[src/rtl/fifo_read_streamer.sv]
// fifo_read_streamer
// Read-end consumer for an asynchronous FIFO, living entirely in the read
// clock domain. Words are popped from the FIFO's show-ahead read port and
// held in a registered two-entry skid buffer. They leave as a valid/ready
// stream. Every BURST_LEN-th popped word is tagged with m_last, and each
// accepted last word advances a wrapping burst counter.
//
// Ports:
//   rclk      read-domain clock, rising edge
//   rrst      synchronous active-high reset
//   en        allows new FIFO pops (buffered words always drain)
//   rempty    FIFO empty flag
//   rdata     FIFO head word, valid while rempty=0
//   rinc      FIFO pop strobe
//   m_valid   stream word valid
//   m_data    stream word (registered, from buffer head)
//   m_last    final word of a burst (registered, from buffer head)
//   m_ready   downstream accept
//   burst_cnt completed bursts, wraps modulo 2^CNT_WIDTH
//   busy      buffer non-empty or a pop in progress
//
// Handshake: a word transfers on a rising edge where m_valid & m_ready are
// both 1. While m_valid=1 and m_ready=0, m_data/m_last hold steady and
// m_valid stays high. rinc depends only on registered state and FIFO/en/rrst
// inputs, never on m_ready, so the pop path has no combinational loop
// through the downstream consumer.

module fifo_read_streamer #(
  parameter int DATA_WIDTH = 8,
  parameter int BURST_LEN  = 4,
  parameter int CNT_WIDTH  = 16
) (
  input  logic                  rclk,
  input  logic                  rrst,
  input  logic                  en,
  input  logic                  rempty,
  input  logic [DATA_WIDTH-1:0] rdata,
  output logic                  rinc,
  output logic                  m_valid,
  output logic [DATA_WIDTH-1:0] m_data,
  output logic                  m_last,
  input  logic                  m_ready,
  output logic [CNT_WIDTH-1:0]  burst_cnt,
  output logic                  busy
);

  // Occupancy of the skid buffer doubles as the control state.
  typedef enum logic [1:0] {
    OCC_EMPTY = 2'd0,
    OCC_ONE   = 2'd1,
    OCC_TWO   = 2'd2
  } occ_t;

  // BURST_LEN is at most 65535, so the beat index fits in 16 bits.
  localparam logic [15:0] LAST_BEAT = 16'(BURST_LEN - 1);

  occ_t                  occ, occ_nxt;
  logic [DATA_WIDTH-1:0] e0_data, e0_data_nxt;
  logic [DATA_WIDTH-1:0] e1_data, e1_data_nxt;
  logic                  e0_last, e0_last_nxt;
  logic                  e1_last, e1_last_nxt;
  logic [15:0]           beat, beat_nxt;
  logic [CNT_WIDTH-1:0]  cnt_nxt;
  logic                  push;
  logic                  pop;
  logic                  push_last;

  assign rinc      = en & ~rempty & (occ != OCC_TWO) & ~rrst;
  assign m_valid   = (occ != OCC_EMPTY);
  assign m_data    = e0_data;
  assign m_last    = e0_last;
  assign busy      = m_valid | rinc;

  assign push      = rinc;
  assign pop       = m_valid & m_ready;
  assign push_last = (beat == LAST_BEAT);

  always_comb begin
    occ_nxt     = occ;
    e0_data_nxt = e0_data;
    e0_last_nxt = e0_last;
    e1_data_nxt = e1_data;
    e1_last_nxt = e1_last;
    beat_nxt    = beat;
    cnt_nxt     = burst_cnt;

    // Beat position advances on every pop from the FIFO, independent of
    // en pauses or an empty FIFO, so bursts are never cut short.
    if (push) begin
      beat_nxt = push_last ? 16'd0 : beat + 16'd1;
    end

    if (pop && e0_last) begin
      cnt_nxt = burst_cnt + 1'b1;
    end

    case (occ)
      OCC_EMPTY: begin
        if (push) begin
          e0_data_nxt = rdata;
          e0_last_nxt = push_last;
          occ_nxt     = OCC_ONE;
        end
      end
      OCC_ONE: begin
        if (push && pop) begin
          // Head leaves while the new word replaces it: full throughput.
          e0_data_nxt = rdata;
          e0_last_nxt = push_last;
        end else if (push) begin
          e1_data_nxt = rdata;
          e1_last_nxt = push_last;
          occ_nxt     = OCC_TWO;
        end else if (pop) begin
          occ_nxt = OCC_EMPTY;
        end
      end
      OCC_TWO: begin
        // rinc is blocked at this occupancy, so only a pop can happen.
        if (pop) begin
          e0_data_nxt = e1_data;
          e0_last_nxt = e1_last;
          occ_nxt     = OCC_ONE;
        end
      end
      default: begin
        occ_nxt = OCC_EMPTY;
      end
    endcase
  end

  always_ff @(posedge rclk) begin
    if (rrst) begin
      occ       <= OCC_EMPTY;
      e0_data   <= '0;
      e0_last   <= 1'b0;
      e1_data   <= '0;
      e1_last   <= 1'b0;
      beat      <= 16'd0;
      burst_cnt <= '0;
    end else begin
      occ       <= occ_nxt;
      e0_data   <= e0_data_nxt;
      e0_last   <= e0_last_nxt;
      e1_data   <= e1_data_nxt;
      e1_last   <= e1_last_nxt;
      beat      <= beat_nxt;
      burst_cnt <= cnt_nxt;
    end
  end

endmodule

[config.mk]
export PLATFORM = asap7
export DESIGN_NAME = fifo_read_streamer
export DESIGN_NICKNAME = d
export VERILOG_FILES = /design/src/rtl/fifo_read_streamer.sv
export SDC_FILE = /design/constraint.sdc
export NUM_CORES = 1
export LEC_CHECK = 0
export BUFFER_PORTS_ARGS = -buffer_cell BUFx2_ASAP7_75t_R
export CORE_ASPECT_RATIO = 0.6
export CORE_UTILIZATION = 52
export CORNER = TC
export DETAILED_ROUTE_END_ITERATION = 12
export GPL_TIMING_DRIVEN = 0
export MAX_ROUTING_LAYER = M5
export PLACE_DENSITY = 0.78
export RECOVER_POWER = 50
export SYNTH_ARGS = -nofsm -noshare
export SYNTH_HDL_FRONTEND = slang
export SYNTH_SLANG_ARGS = --single-unit
[constraint.sdc]
# times in ps, capacitances in fF
create_clock -name rclk -period 270 [get_ports rclk]
set_clock_uncertainty 15 [all_clocks]
set_input_delay 0 -clock rclk [delete_from_list [all_inputs] [get_ports rclk]]
set_output_delay 0 -clock rclk [all_outputs]
set_load 1 [all_outputs]
After elaboration in Yosys (flattened, before gate mapping)
Index checks and enable logic that the tools add are counted.
Operators by class
  $add $sub $neg: 2
  reductions and logical operators: 8
  bitwise logic cells: 8
  muxes and demuxes: 15
  equality and inequality tests: 9
Operators by type and width (number)
  $add 16x1->16 const B: 2
  $mux 8: 3
  $pmux 8 s3: 1
  $eq 16x2->1 const B: 1
  $mux 16: 1
  $mux 2: 5
  $ne 2x2->1 const B: 5
  $reduce_and 4->1: 2
  $pmux 2 s3: 1
  $and 1x1->1: 4
  $mux 1: 3
  $ne 3x3->1 const B: 1
  $not 1->1: 3
  $pmux 1 s3: 1
  $reduce_and 3->1: 1
  $reduce_bool 3->1: 1
  $eq 2x1->1 const B: 1
  $eq 2x2->1 const B: 1
  $logic_and 1x1->1: 2
  $logic_not 2->1: 1
  $reduce_bool 2->1: 1
  $or 1x1->1: 1
Word-level totals
  register bits: 52
  output and inout port bits: 28
  bits of input ports: 13

Depth between registers and ports, before layout
Gate-level depths: netlist of run 1.
  depth in word-level cells: 7
  mapped depth: 7

Worst setup path after synthesis of run 1
No wires, ideal clock.
  path type: reg2reg
  start: register beat[0]
  end: register beat[10]
  path slack: -20.0 ps
  data arrival time: 254.9 ps
  cell stages (with the launch flop): 7
  library setup time: 20.2 ps
  clock period less this slack: 290.0 ps
  cell sequence: DFFHQNx1 > OR2x2 > OR5x1 > OR3x2 > BUFx6f > OAI21x1 > AND3x2
On the way
  cells in the longest elaborated chain, start to end: 2
  elaborated cells between the ends (all ways): 3
Ends and longest elaborated chain
  from (decl): line 62  | logic [15:0] beat, beat_nxt;
  from (signal assigned): line 147  | beat <= beat_nxt;
  $add 16x1->16 or $eq 16x2->1 (tied branches): line 90, 76
  $mux 16 *: line 90  | beat_nxt = push_last ? 16'd0 : beat + 16'd1;
Mark *: on every way between the ends. The rest lies on a longest branch, timed or not.
A chain may end at the register's enable or synchronous reset.

Final worst setup path of run 1
  start: register burst_cnt[7]
  end: register burst_cnt[15]
On the way
  cells in the longest elaborated chain, start to end: 1
Ends and longest elaborated chain
  from (decl): line 43  | output logic [CNT_WIDTH-1:0] burst_cnt,
  from (signal assigned): line 148  | burst_cnt <= cnt_nxt;
  $add 16x1->16: line 94  | cnt_nxt = burst_cnt + 1'b1;
No other way between the ends.

==> results_dict.tcl, run 1 <==
set metrics [dict create \
    outcome "complete, but fails checks" \
    violations "negative setup slack" \
    die_w_um 12.9 \
    dp.cells 375 \
    ys_ff_latch 52 \
    drive_gt1_share_pct 53.0 \
    fin_crit_sh_pct 107 \
    place_area_um2 41.7 \
    htreeDepth 2 \
    clkTransAtPathRegs_ps 30 \
    seq_area_frac_synth_pct 40.5 \
    num_io_pins 41 \
    p_leak_nw 55.9 \
    final_area_um2 50.1 \
    syn_avg_cell_area_um2 0.130 \
    critPathKind "reg -> reg" \
    dr_wl_m4_um 77 \
    wl_per_cell_um 1.72 \
    synth_largest_area_cell "DFFHQNx1" \
    cp_max_fo 4 \
    setup_tns_ps -168 \
    rsz0062_at_grt "true" \
    synth_area_um2 37.4 \
    p_per_area_nw_per_um2 8700 \
    crit_start "burst_cnt[7]" \
    period_needed_ps 289 \
    hold_viol_final 0 \
    io_buffers 40 \
    chipHeight_um 8.57 \
    cts_buffers 5 \
    arrival_ps 321 \
    peakVddDrop_mv 4.43 \
    clk_latency_ps 59 \
    worst_pin_slew_ps 61.2 \
    m2Wirelength_um 316 \
    num_vias 2991 \
    die_area_um2 111 \
    fillers 337 \
    worst_hold_slack_ps 7.83 \
    pre_cts_ws_ps -30.4 \
    timing.max_cap.violations 0 \
    vias_per_cell 6.62 \
    numClockSinks 52 \
    first_global_vias 2824 \
    wl_m3_um 360 \
    syn_to_final_growth_pct 34.1 \
    final_cell_mix "BUFx2 (87), DFFHQNx1 (51), INVx1 (33)" \
    diodes 0 \
    startpoint_type "register" \
    synth_nets 300 \
    worstRegToRegCells 5 \
    grt.total_usage_pct 11.0 \
    antenna_left 0 \
    instances_no_fill 452 \
    root_buffer "BUFx4" \
    p_total_mw 0.436 \
    hold_path_class "in -> reg" \
    grt_pass1_wl_um 1250 \
    crit_required_ps 302 \
    nNetsFinal 416 \
    final_common_cell "BUFx2" \
    syn_inst 287 \
    ys_types 32 \
    core-area_um2 70.7 \
    yosysTopAreaCellShare_pct 40.5 \
    grt_max_degree 16 \
    drc 0 \
    initial_core_util_pct 52.9 \
    timing.rr.start "burst_cnt[7]" \
    yosys_warnings 1 \
    grt_overflow_total 0 \
    worstSetupEndpointType "register" \
    final-setup-viol-count 24 \
    drv_slew 0 \
    row_count 24 \
    relSlewSlack_pct 80.9 \
    finalWorstSetupSlack_ps -18.8 \
    final_util_pct 70.9 \
    endpoint "burst_cnt[15]" \
    cts_tree "done" \
    drt_iter0_drc 65 \
    dp_hpwl_um 485 \
    r2r_slack_ps -19 \
    yosys-top-cells-area "DFFHQNx1 (41%), NAND2x1 (5.4%), OA211x2 (5.3%)" \
    first_pass_iters 2 \
    cts_buffer_depth 2 \
    timing.fmax_mhz 3460 \
    finalWeightedCongestion 0.550 \
    drt_wl_total_um 777 \
    timing.rr.end "burst_cnt[15]" \
]
flip-flops by register name, indices dropped and copies added (netlist names):
signal / count
e1_data: 8
e1_last: 1
m_last: 1
beat: 16
burst_cnt: 16
m_data: 8
occ: 2
power breakdown:
group | internal (mW) | total (mW) | switching (mW)
Sequential | 0.231 | 0.233 | 0.00297
Clock | 0.0809 | 0.154 | 0.0729
Combinational | 0.0271 | 0.0487 | 0.0216
Total | 0.338 | 0.436 | 0.0975
worst min path at each step:
stage / from / endpoint / slack (ps) / depth (start not counted)
3_3_place_gp: rdata[3] / e1_data[3] / 23 / 2
6_report: rdata[7] / e1_data[7] / 8 / 5
5_1_grt: rdata[7] / e1_data[7] / 6 / 5
4_1_cts: rempty / beat[0] / 6 / 6
2_1_floorplan: rrst / e1_last / -0.6 / 2
3_5_place_dp: rdata[0] / e1_data[0] / 23 / 2
final cells by class:
cell class / count / area [um2] / share of cell area, %
multi-input cells: 186 / 20.3 / 40.5
flip-flops and latches: 52 / 15.2 / 30.3
repair buffers: 111 / 9.39 / 18.7
inverters: 34 / 1.53 / 3.05
well taps: 48 / 1.40 / 2.79
plain buffers: 13 / 1.20 / 2.38
clock buffers: 8 / 1.14 / 2.27
cells by family (layout without fill, tap and decap cells):
logic type / Yosys count / after routing / synth area share (%)
flops: 52 / 52 / 40.5
compound gates: 50 / 50 / 15.3
xor+xnor: 12 / 12 / 5.30
simple gates: 124 / 124 / 31.3
buf+inv: 49 / 166 / 7.56
synth_stat cells, drive strengths merged:
cell type  count
AND2          15
AND3          18
AND4           4
AND5           1
AO21           1
AO22           1
AO32           1
AOI21          4
AOI211         1
BUF           15
DFFHQN        52
INV           34
NAND2         23
NOR2          18
NOR3           1
OA21          10
OA211         17
OAI21         15
OR2            9
OR3           15
OR4           13
OR5            7
XNOR2          8
XOR2           4
what timing repair did:
action                     4_1_cts  5_1_grt
hold buffers                    34        0
pin swaps                       13       16
hold endpoints to repair        26        0
setup endpoints to repair       37       35
setup buffers                   21       15
gates cloned                     1        0
resized for setup               14       20
critical path, stage by stage (launching register included):
cell and delay [ps]:
DFFHQNx1 67, OR4x1 49, OR4x1 45, OR4x1 54
OAI21x1 17, AND3x2 29
metal layers:
metal | up-vias | track usage, % | part of all wire (%)
M1 | 1199 | - | -
M2 | 1587 | 20.4 | 41
M3 | 171 | 16.0 | 46
M4 | 34 | 2.32 | 9.9
M5 | 0 | 2.48 | 3.0
M6 | 0 | - | 0
M7 | - | - | 0
Power figures use the tool's default switching activity.
==> run 2: changes to the inputs <==
- PLACE_DENSITY: 0.78 -> 0.87
==> run 2 against run 1 <==
Effect of this change:
- the run still ends with negative setup slack unresolved
- clock-buffer cell count fell by 2
- combinational power decreased by 6.8%
- clock power shrank 21%
- core utilization fell by 3.5 points
- critical path depth is the same
- critical path type unchanged
- largest cell class unchanged
==> results_dict.tcl, run 2 (synthesized netlist as in run 1, its figures left out) <==
set metrics [dict create \
    drt_iter0_drc 62 \
    period_needed_ps 291 \
    p_leak_nw 50.2 \
    fin_crit_sh_pct 108 \
    num_io_pins 41 \
    antenna_left 0 \
    critPathBufInv 0 \
    cp_max_fo 5 \
    rsz0062_at_grt "true" \
    drv_slew 0 \
    p_per_area_nw_per_um2 8390 \
    drt_wl_total_um 752 \
    grt_max_degree 17 \
    final-setup-viol-count 24 \
    die_w_um 12.9 \
    peakVddDrop_mv 4.22 \
    cts_buffers 5 \
    wl_per_cell_um 1.72 \
    grt.total_usage_pct 10.9 \
    crit_required_ps 303 \
    critical-path-top-delay-family "simple AND/OR/NAND/NOR gates" \
    die_area_um2 111 \
    relSlewSlack_pct 76.3 \
    final_area_um2 47.6 \
    slowest_delay_ps 63 \
    core-area_um2 70.7 \
    path_cells "OR4x1 -> OR4x2 -> OR4x1 -> OAI21x1 -> AND3x2" \
    initial_core_util_pct 52.9 \
    row_count 24 \
    first_global_vias 2727 \
    final_common_cell "BUFx2" \
    final_cell_mix "BUFx2 (84), DFFHQNx1 (52), INVx1 (33)" \
    drive_gt1_share_pct 49.5 \
    violations "negative setup slack" \
    biggestRegsByFlops "beat (16), burst_cnt (16)" \
    p_total_mw 0.399 \
    clkTransAtPathRegs_ps 32 \
    cts_buffer_depth 2 \
    cts_tree "done" \
    htreeDepth 2 \
    diodes 0 \
    worst_pin_slew_ps 75.7 \
    dp_hpwl_um 469 \
    io_buffers 40 \
    finalWeightedCongestion 0.550 \
    nNetsFinal 400 \
    hold_viol_final 0 \
    finalWorstSetupSlack_ps -21.2 \
    timing.max_cap.violations 0 \
    drc 0 \
    syn_to_final_growth_pct 27.4 \
    outcome "complete, but fails checks" \
    cpMostUsedCell "OR4x1" \
    root_buffer "BUFx4" \
    grt_overflow_total 0 \
    worstSetupEndpointType "register" \
    fillers 309 \
    hold_path_class "in -> reg" \
    startpoint_type "register" \
    vias_per_cell 6.67 \
    first_pass_iters 2 \
    grt_pass1_wl_um 1230 \
    arrival_ps 324 \
    chipHeight_um 8.57 \
    slowest_stage "DFFHQNx1" \
    critPathKind "reg -> reg" \
    numClockSinks 52 \
    place_area_um2 41.7 \
    num_vias 2908 \
    timing.fmax_mhz 3430 \
    clk_latency_ps 61 \
]
==> run 2: cell count changes in the layout (fill, tap and decap cells not counted), sizes merged <==
cell	previous run	this run
BUF	132	114
INV	34	36
==> run 2: where the power goes <==
part	leakage (nW)	total (mW)	internal, mW	switching [mW]
Clock	0.938	0.121	0.0446	0.0763
Sequential	11.4	0.233	0.230	0.00275
Combinational	37.9	0.0454	0.0249	0.0205
==> run 2: metrics by stage <==
step           worst slack [ps]  std cells  utilization (%)  hold slack, ps  TNS [ps]
2_1_floorplan             -16.2        287                -          -0.630      -114
3_3_place_gp              -27.5        375             59.1            22.2      -348
3_5_place_dp              -28.9        375             59.1            22.4      -403
4_1_cts                   -20.7        432             66.7           0.446      -203
5_1_grt                   -25.2        436             67.4            5.00      -312
6_report                  -21.2        436             67.4            4.71      -208
==> run 2: final timing paths <==
kind	startpoint	to	slack [ps]	depth (start not counted)
setup / recovery	burst_cnt[3]	burst_cnt[15]	-21	5
hold / removal	rdata[5]	e1_data[5]	5	5
setup reg to reg	burst_cnt[3]	burst_cnt[15]	-21	5
hold reg to reg	e1_last	e1_last	43	1
==> run 2: what timing repair did <==
action | 4_1_cts | 5_1_grt
hold endpoints to repair | 27 | 1
cloned | 1 | 0
setup buffers | 15 | 6
hold buffers | 33 | 1
pin swaps | 15 | 16
gates resized for setup | 16 | 3
endpoints found under the setup margin | 35 | 29
==> run 2: routing by layer <==
layer | routed length, um | vias up | global-route usage (%)
M1 | - | 1166 | -
M2 | 306 | 1556 | 21.0
M3 | 358 | 160 | 15.7
M4 | 74 | 26 | 2.58
M5 | 13 | 0 | 1.66
M6 | 0 | 0 | -
M7 | 0 | - | -
==> run 2: final cells by class <==
class,instances,area (um2),share of cell area (%)
Sequential cell,52,15.2,31.8
Multi-Input combinational cell,186,20.0,41.9
Inverter,34,1.50,3.15
Clock inverter,2,0.175,0.367
Buffer,12,1.12,2.36
Tap cell,48,1.40,2.94
Clock buffer,6,0.627,1.32
Timing Repair Buffer,96,7.68,16.1
==> run 2: worst min-delay path, stage by stage <==
cell and delay (ps):
BUFx2 15, BUFx2 17, BUFx2 17, BUFx2 18, OA211x2 30
==> run 3: changes to the inputs <==
- CORE_UTILIZATION: 52 -> 55
- clock period: 270 -> 371 ps (I/O delays scaled with it)
==> run 3 against run 2 <==
Effect of this change:
- the run now ends clean
- setup slack better by 78 ps
- critical endpoint is now beat[11]
- clock power fell by 29%
- core utilization is 1.4 points higher
- critical path type unchanged
- worst hold slack worse by 2.4 ps
- via count decreased by 2.7%
- first-iteration DRC count down 21%
- largest cell class unchanged
- highest routed layer unchanged
==> results_dict.tcl, run 3 (synthesized netlist as in run 1, its figures left out) <==
set metrics [dict create \
    root_buffer "BUFx2" \
    peakVddDrop_mv 4.25 \
    first_global_vias 2579 \
    finalWorstSetupSlack_ps 56.3 \
    slowest_delay_ps 76 \
    outcome "complete, no violations" \
    place_area_um2 41.7 \
    cp_max_fo 10 \
    io_buffers 40 \
    numClockSinks 52 \
    startpoint_type "register" \
    wl_m3_um 319 \
    final-setup-viol-count 0 \
    setup_tns_ps 0 \
    grt_max_degree 17 \
    antenna_left 0 \
    die_w_um 12.6 \
    p_per_area_nw_per_um2 6270 \
    post-cts-setup-buffer-count 0 \
    m2Wirelength_um 291 \
    num_vias 2830 \
    vias_per_cell 6.75 \
    biggestRegsByFlops "beat (16), burst_cnt (16)" \
    drv_slew 0 \
    timing.max_cap.violations 0 \
    finalWeightedCongestion 0.574 \
    instances_no_fill 419 \
    path_cells "OR2x2 -> OR5x1 -> OR3x2 -> BUFx6f -> OAI21x1 -> AND3x2" \
    worst_pin_slew_ps 90.7 \
    drt_iter0_drc 49 \
    cts_buffer_depth 2 \
    cts_tree "done" \
    dp_hpwl_um 480 \
    wl_per_cell_um 1.68 \
    hold_depth 5 \
    dr_wl_m4_um 69 \
    first_pass_iters 4 \
    chipHeight_um 8.39 \
    num_io_pins 41 \
    nNetsFinal 385 \
    relSlewSlack_pct 71.6 \
    grt_overflow_total 0 \
    hold_path_class "in -> reg" \
    dp.cells 373 \
    grt.total_usage_pct 10.6 \
    diodes 0 \
    drc 0 \
    p_total_mw 0.284 \
    drt_wl_total_um 702 \
    rsz0062_at_grt "false" \
    crit_required_ps 402 \
    hold_viol_final 0 \
    final_area_um2 45.2 \
    clkTransAtPathRegs_ps 50 \
    initial_core_util_pct 56.9 \
    syn_to_final_growth_pct 20.9 \
    arrival_ps 346 \
    critPathBufInv 1 \
    multiInputGateArea_um2 19.4 \
    timing.fmax_mhz 3180 \
    cts_buffers 5 \
    clk_latency_ps 60 \
    fin_crit_sh_pct 84.8 \
    htreeDepth 2 \
    critical-path-top-delay-family "simple AND/OR/NAND/NOR gates" \
    period_needed_ps 315 \
    pre_cts_ws_ps 68.1 \
    slowest_stage "DFFHQNx1" \
    drive_gt1_share_pct 45.0 \
    die_area_um2 106 \
    core-area_um2 65.7 \
    worstRegToRegCells 6 \
    grt_pass1_wl_um 1140 \
    fillers 304 \
    path_depth 6 \
    row_count 23 \
    critPathKind "reg -> reg" \
    final_common_cell "BUFx2" \
    p_leak_nw 45.5 \
    final_cell_mix "BUFx2 (94), DFFHQNx1 (52), INVx1 (34)" \
    worstSetupEndpointType "register" \
    seq_area_um2 15.2 \
]
[run 3: power breakdown]
part           internal [mW]  total, mW  switching [mW]
sequential             0.167      0.169         0.00208
clock                 0.0320     0.0863          0.0543
combinational         0.0149     0.0280          0.0130
total                  0.214      0.284          0.0694
[run 3: path summary, 6_finish.rpt]
path | end | from | slack [ps]
setup / recovery | beat[11] | beat[0] | 56
hold / removal | e1_data[7] | rdata[7] | 2
setup reg to reg | beat[11] | beat[0] | 56
hold reg to reg | e1_last | e1_last | 42
[run 3: worst reg2reg max path, delay by kind of cell (launching register included)]
kind            cells  stage delay, ps
compound gates      1              16
buf+inv             1              30
flops               1              76
simple gates        4             165
[run 3: stage by stage]
step                      hold WS (ps)  utilization (%)
after floorplan                 -0.630                -
after global placement            22.3             63.4
after detailed placement          22.3             63.4
after CTS                        0.330             68.8
after global routing             0.548             68.8
final                             2.33             68.8
[run 3: timing repair]
| action | in CTS | in global routing |
|---|---|---|
| hold buffers | 38 | 0 |
| resized for setup | 0 | 0 |
| endpoints found under the hold margin | 28 | 0 |
| endpoints found under the setup margin | 0 | 0 |
[run 3: per-layer routing]
layer | share of wire [%] | vias to the layer above | track usage [%]
M7 | 0 | - | -
M6 | 0 | 0 | -
M5 | 3.0 | 0 | 2.06
M4 | 9.8 | 34 | 2.25
M3 | 45 | 163 | 15.5
M2 | 41 | 1497 | 20.0
M1 | - | 1136 | -
[run 3: area by class of cell]
cell class | count | area share (%)
plain buffers | 15 | 2.93
multi-input cells | 186 | 42.9
clock inverters | 1 | 0.258
repair buffers | 78 | 12.6
inverters | 34 | 3.29
well taps | 46 | 2.97
flip-flops and latches | 52 | 33.5
clock buffers | 7 | 1.52
